===== src/rtl/tlu_dut_rx.sv =====
// DUT-side receiver of the TLU trigger/busy handshake: detects triggers, raises busy,
// optionally clocks in the trigger number, and hands ID + timestamp to readout.
module tlu_dut_rx #(
    parameter int TRIG_ID_WIDTH = 15,
    parameter int TS_WIDTH      = 32
) (
    input  logic                     SYS_CLK,
    input  logic                     SYS_RST_N,
    input  logic                     EN,
    input  logic                     CONF_DATA_MODE,
    input  logic [7:0]               CONF_HALF_PERIOD,
    input  logic                     DUT_READY,
    input  logic                     TLU_TRIGGER,
    input  logic                     TLU_RESET,
    output logic                     TLU_BUSY,
    output logic                     TLU_CLOCK,
    output logic [TRIG_ID_WIDTH-1:0] TRIG_ID,
    output logic [TS_WIDTH-1:0]      TRIG_TIMESTAMP,
    output logic                     TRIG_VALID,
    output logic                     RESET_PULSE,
    output logic [7:0]               SKIP_CNT
);

    localparam int BW = (TRIG_ID_WIDTH > 1) ? $clog2(TRIG_ID_WIDTH) : 1;

    typedef enum logic [2:0] {
        IDLE,
        BUSY_WAIT,
        SHIFT,
        DONE,
        HOLD
    } state_t;

    state_t                   state_q;
    logic                     trig_meta_q, trig_s_q, trig_s_dly_q;
    logic                     rst_meta_q, rst_s_q, rst_s_dly_q;
    logic                     trig_edge, rst_edge;
    logic [TS_WIDTH-1:0]      ts_q, ts_hold_q, ts_out_q, ts_cap;
    logic [TRIG_ID_WIDTH-1:0] sr_q, id_q, id_cnt_q;
    logic [7:0]               skip_q, h_q, half_sel;
    logic [8:0]               cnt_q;
    logic [BW-1:0]            bit_q;
    logic                     busy_q, clk_q, valid_q, reset_pulse_q;
    logic                     last_high, last_low;

    // Synchronisers preset to 1 so a line already high at reset release is not an edge.
    always_ff @(posedge SYS_CLK or negedge SYS_RST_N) begin
        if (!SYS_RST_N) begin
            trig_meta_q  <= 1'b1;
            trig_s_q     <= 1'b1;
            trig_s_dly_q <= 1'b1;
            rst_meta_q   <= 1'b1;
            rst_s_q      <= 1'b1;
            rst_s_dly_q  <= 1'b1;
        end else begin
            trig_meta_q  <= TLU_TRIGGER;
            trig_s_q     <= trig_meta_q;
            trig_s_dly_q <= trig_s_q;
            rst_meta_q   <= TLU_RESET;
            rst_s_q      <= rst_meta_q;
            rst_s_dly_q  <= rst_s_q;
        end
    end

    assign trig_edge = trig_s_q & ~trig_s_dly_q;
    assign rst_edge  = rst_s_q & ~rst_s_dly_q;
    assign ts_cap    = rst_edge ? '0 : ts_q;
    assign half_sel  = (CONF_HALF_PERIOD < 8'd8) ? 8'd8 : CONF_HALF_PERIOD;
    assign last_high = (cnt_q == ({1'b0, h_q} - 9'd1));
    assign last_low  = (cnt_q == ({h_q, 1'b0} - 9'd1));

    always_ff @(posedge SYS_CLK or negedge SYS_RST_N) begin
        if (!SYS_RST_N) begin
            ts_q          <= '0;
            skip_q        <= '0;
            reset_pulse_q <= 1'b0;
        end else begin
            reset_pulse_q <= rst_edge;
            ts_q          <= rst_edge ? '0 : ts_q + 1'b1;
            if (rst_edge)
                skip_q <= '0;
            else if (trig_edge && state_q != IDLE && skip_q != 8'hFF)
                skip_q <= skip_q + 8'd1;
        end
    end

    always_ff @(posedge SYS_CLK or negedge SYS_RST_N) begin
        if (!SYS_RST_N) begin
            state_q   <= IDLE;
            busy_q    <= 1'b0;
            clk_q     <= 1'b0;
            valid_q   <= 1'b0;
            id_q      <= '0;
            ts_out_q  <= '0;
            ts_hold_q <= '0;
            sr_q      <= '0;
            id_cnt_q  <= '0;
            h_q       <= 8'd8;
            cnt_q     <= '0;
            bit_q     <= '0;
        end else begin
            valid_q <= 1'b0;
            case (state_q)
                IDLE: begin
                    if (trig_edge && EN) begin
                        busy_q    <= 1'b1;
                        ts_hold_q <= ts_cap;
                        h_q       <= half_sel;
                        cnt_q     <= '0;
                        bit_q     <= '0;
                        if (CONF_DATA_MODE) begin
                            state_q <= BUSY_WAIT;
                        end else begin
                            state_q  <= DONE;
                            valid_q  <= 1'b1;
                            id_q     <= id_cnt_q;
                            ts_out_q <= ts_cap;
                            id_cnt_q <= id_cnt_q + 1'b1;
                        end
                    end
                end
                BUSY_WAIT: begin
                    if (last_low) begin
                        state_q <= SHIFT;
                        cnt_q   <= '0;
                        clk_q   <= 1'b1;
                    end else begin
                        cnt_q <= cnt_q + 9'd1;
                    end
                end
                SHIFT: begin
                    if (last_high) begin
                        // Bits arrive LSB first: shift in from the top.
                        sr_q  <= {trig_s_q, sr_q[TRIG_ID_WIDTH-1:1]};
                        clk_q <= 1'b0;
                        cnt_q <= cnt_q + 9'd1;
                    end else if (last_low) begin
                        if (bit_q == BW'(TRIG_ID_WIDTH - 1)) begin
                            state_q  <= DONE;
                            valid_q  <= 1'b1;
                            id_q     <= sr_q;
                            ts_out_q <= ts_hold_q;
                        end else begin
                            bit_q <= bit_q + BW'(1);
                            cnt_q <= '0;
                            clk_q <= 1'b1;
                        end
                    end else begin
                        cnt_q <= cnt_q + 9'd1;
                    end
                end
                DONE: begin
                    state_q <= HOLD;
                end
                HOLD: begin
                    if (DUT_READY && !trig_s_q) begin
                        state_q <= IDLE;
                        busy_q  <= 1'b0;
                    end
                end
                default: begin
                    state_q <= IDLE;
                    busy_q  <= 1'b0;
                    clk_q   <= 1'b0;
                end
            endcase
            if (rst_edge)
                id_cnt_q <= '0;
        end
    end

    assign TLU_BUSY       = busy_q;
    assign TLU_CLOCK      = clk_q;
    assign TRIG_ID        = id_q;
    assign TRIG_TIMESTAMP = ts_out_q;
    assign TRIG_VALID     = valid_q;
    assign RESET_PULSE    = reset_pulse_q;
    assign SKIP_CNT       = skip_q;

endmodule

===== config.mk =====
export PLATFORM = ihp-sg13g2
export DESIGN_NAME = tlu_dut_rx
export DESIGN_NICKNAME = d
export VERILOG_FILES = /design/src/rtl/tlu_dut_rx.sv
export SDC_FILE = /design/constraint.sdc
export NUM_CORES = 1
export LEC_CHECK = 0
export BUFFER_PORTS_ARGS = -buffer_cell sg13g2_buf_2
export CAP_MARGIN = 20
export CORE_MARGIN = 20
export CORE_UTILIZATION = 54
export CTS_CLUSTER_SIZE = 8
export DETAILED_ROUTE_END_ITERATION = 16
export GPL_TIMING_DRIVEN = 0
export PLACE_DENSITY = 0.77
export REMOVE_ABC_BUFFERS = 1
export SLEW_MARGIN = 20
export SYNTH_ARGS = -nofsm -noshare
export SYNTH_HDL_FRONTEND = slang
export SYNTH_SLANG_ARGS = --single-unit

===== constraint.sdc =====
create_clock -name SYS_CLK -period 2.5 [get_ports SYS_CLK]
set_input_delay 0.125 -clock SYS_CLK [delete_from_list [all_inputs] [get_ports SYS_CLK]]
set_output_delay 0.125 -clock SYS_CLK [all_outputs]
set_load 0.05 [all_outputs]

==> reports/results.ini <==
[run]
cap_violations = 0

[clock_network]
numCtsBuffers = 49
worstSkewPairLatency_ns = 0.37
cts_root_buf = buf_8
cts_setup_buffers = 0
clkSinkCount = 183
clk_transition_reported_paths_ns = 0.03
cts_buffer_depth = 3
htreeDepth = 5
cts_tree = done

[critical_path]
cp.depth = 11
cp_slowest_cell = or3_1
path_class = flop to flop
crit_path_cell_trace = or3_1 -> nor4_1 -> a22oi_1 -> a221oi_1 -> and2_2 -> nand3b_1 -> a21oi_2 -> buf_2 -> buf_4 -> buf_2 -> mux2_1
cp_slowest_stage_delay_ns = 0.27
worst_setup_path_end_kind = flop
start_kind = flop
reg2regPathDepth = 11
worstPathBufferInverterCount = 3
cp_top_family = simple AND/OR/NAND/NOR gates
crit_arrival_ns = 2.59
crit_path_frequent_cell = buf_2
required_ns = 2.75
path_max_fanout = 8

[floorplan]
rows = 45
die-area_sq_um = 45500
ios = 74
initial_core_util = 0.552
tap_cells = 0
fp.dieW_um = 213
dieHeight_um = 213
core_area_sq_um = 29400

[sta]
finalCriticalPeriod_ns = 2.34
hold_violations = 0
setup_violations = 0
drv_slew = 0
finalSetupTns_ns = 0
timing.final.crit_share = 0.935
worstMarginPinSlew_ns = 0.498
max_freq_mhz = 428
drv_fanout = 1
slew_headroom = 0.801
clock_skew_ns = 0.00488

[place]
io_buffers = 73
dpl.cell_count = 1003
place_area_sq_um = 17100
dp_hpwl_mm = 21.0
finalWeightedCongestion = 0.499

[synth]
syn_area_per_cell_sq_um = 18.1
syn_inst = 899
synth_area_sq_um = 16200
yosys_warnings = 1
ys_seq_area_frac = 0.552
synth_cell_types = 33
ys_ff_latch = 183
synth_flop_cell = dfrbpq_1

[global_route]
grt_antenna_before_repair = 0
grt_usage = 0.0844
grt_pass1_vias = 6826
grt_max_degree = 17
grt_pass1_wl_mm = 45.0
overflow = 0

[layout]
final_cells = 1071
drive_gt1_frac = 0.134
nets = 1079
fin_area_sq_um = 18800
syn2layout_area_growth_pct = 15.9
fillers = 1380
diodes = 0

[detailed_routing]
drc_errors = 0
drt-total-wl_mm = 28.5
avgViaCountPerCell = 6.24
wl_metal4_um = 636
wl_metal3_mm = 12.4
metal2_length_mm = 15.4
wire_per_inst_um = 26.6
via_count = 6687
drtIter0Drc = 320
dr.pass1.iters = 5
antenna_left = 0

[worst_hold_path]
min_path_cells = 4
hold_class = input port to flop

[power]
leakage_nw = 792
power_mw = 8.46
p_per_area_nw_per_um2 = 450
peakVddDrop_v = 0.00753

[status]
violations = fanout limit
run_status = finished, violations left

[tightest hold or removal path, stage by stage]
cell and delay, ns:
buf_2 0.05, nand2_1 0.08, nand3_1 0.07, o21ai_1 0.04
[cell families (layout without fill, tap and decap cells)]
group / count (synthesis) / in the layout / synth area share
buffers and inverters: 98 / 270 / 0.0446
AND/OR/NAND/NOR: 346 / 346 / 0.179
XOR/XNOR: 61 / 61 / 0.0545
multiplexers: 84 / 84 / 0.0939
flip-flops: 183 / 183 / 0.552
AO/OA/AOI/OAI: 127 / 127 / 0.0761
[stage by stage]
stage / utilization / setup WS (ns) / hold slack (ns)
after detailed placement: 0.580 / -0.365 / 0.188
final: 0.640 / 0.163 / 0.0339
after global routing: 0.640 / -0.00849 / 0.0135
after floorplan: - / -1.20 / 0.176
after global placement: 0.556 / -2.77 / 0.184
after CTS: 0.639 / 0.000650 / 0.00562
[cells in the final DEF, fill, tap and decap left out, types with 32 or more instances in the layout]
cell / Yosys / layout
buf_1: 52 / 86
buf_2: 9 / 83
buf_8: 2 / 33
dfrbpq_1: 183 / 183
inv_1: 32 / 40
mux2_1: 84 / 84
nand2_1: 137 / 137
nor2_1: 76 / 76
o21ai_1: 81 / 81
xor2_1: 32 / 32
[worst paths after layout]
kind	startpoint	end	slack [ns]
worst max-delay path	h_q[1]	TRIG_ID[1]	0.16
worst min-delay path	DUT_READY	TLU_BUSY	0.03
worst max register to register	h_q[1]	TRIG_ID[1]	0.16
worst min register to register	trig_meta_q	trig_s_q	0.19
max in group asynchronous	SYS_RST_N	ts_q[15]	1.46
min in group asynchronous	SYS_RST_N	bit_q[3]	0.28
[layout make-up]
class,count,area [sq um],share of cell area
inverters,32,176,0.00935
flip-flops and latches,183,8960,0.476
repair buffers,180,1550,0.0826
clock inverters,9,49.0,0.00260
multi-input cells,618,6570,0.349
clock buffers,49,1500,0.0799
[flip-flops by register name, indices dropped and copies added, names as in the netlist, 3 cells and up]
| name | cells |
|---|---|
| ts_q | 32 |
| state_q | 3 |
| TRIG_ID | 15 |
| id_cnt_q | 15 |
| TRIG_TIMESTAMP | 32 |
| SKIP_CNT | 8 |
| sr_q | 15 |
| h_q | 8 |
| cnt_q | 9 |
| bit_q | 4 |
| ts_hold_q | 32 |
[repair_timing]
item / CTS / global route
setup endpoints to repair: 31 / 40
pin swaps: 0 / 0
endpoints found under the hold margin: 10 / 0
hold buffers: 10 / 0
resized for setup: 7 / 10
[where the power goes]
group / switching, mW / internal, mW / total, mW
combinational: 0.746 / 0.490 / 1.24
clock: 0.918 / 1.91 / 2.83
sequential: 0.141 / 4.26 / 4.40
[per-layer routing]
| layer | up-vias | GRT usage | part of all wire |
|---|---|---|---|
| Metal1 | 3505 | - | - |
| Metal2 | 3059 | 0.216 | 0.54 |
| Metal3 | 121 | 0.131 | 0.44 |
| Metal4 | 2 | 0 | 0.022 |
| Metal5 | - | 0 | 0.00021 |
[Yosys cell counts, types with 10 or more instances]
library cell / n / area [sq um]
a21o_1: 10 / 127
a21oi_1: 18 / 163
a22oi_1: 14 / 152
and2_1: 11 / 99.8
buf_1: 52 / 377
dfrbpq_1: 183 / 8960
inv_1: 32 / 174
mux2_1: 84 / 1520
nand2_1: 137 / 994
nand3_1: 29 / 263
nor2_1: 76 / 552
nor2b_1: 18 / 163
nor3_1: 19 / 172
nor4_1: 10 / 109
o21ai_1: 81 / 735
xnor2_1: 29 / 421
xor2_1: 32 / 464
Power figures use the tool's default switching activity.
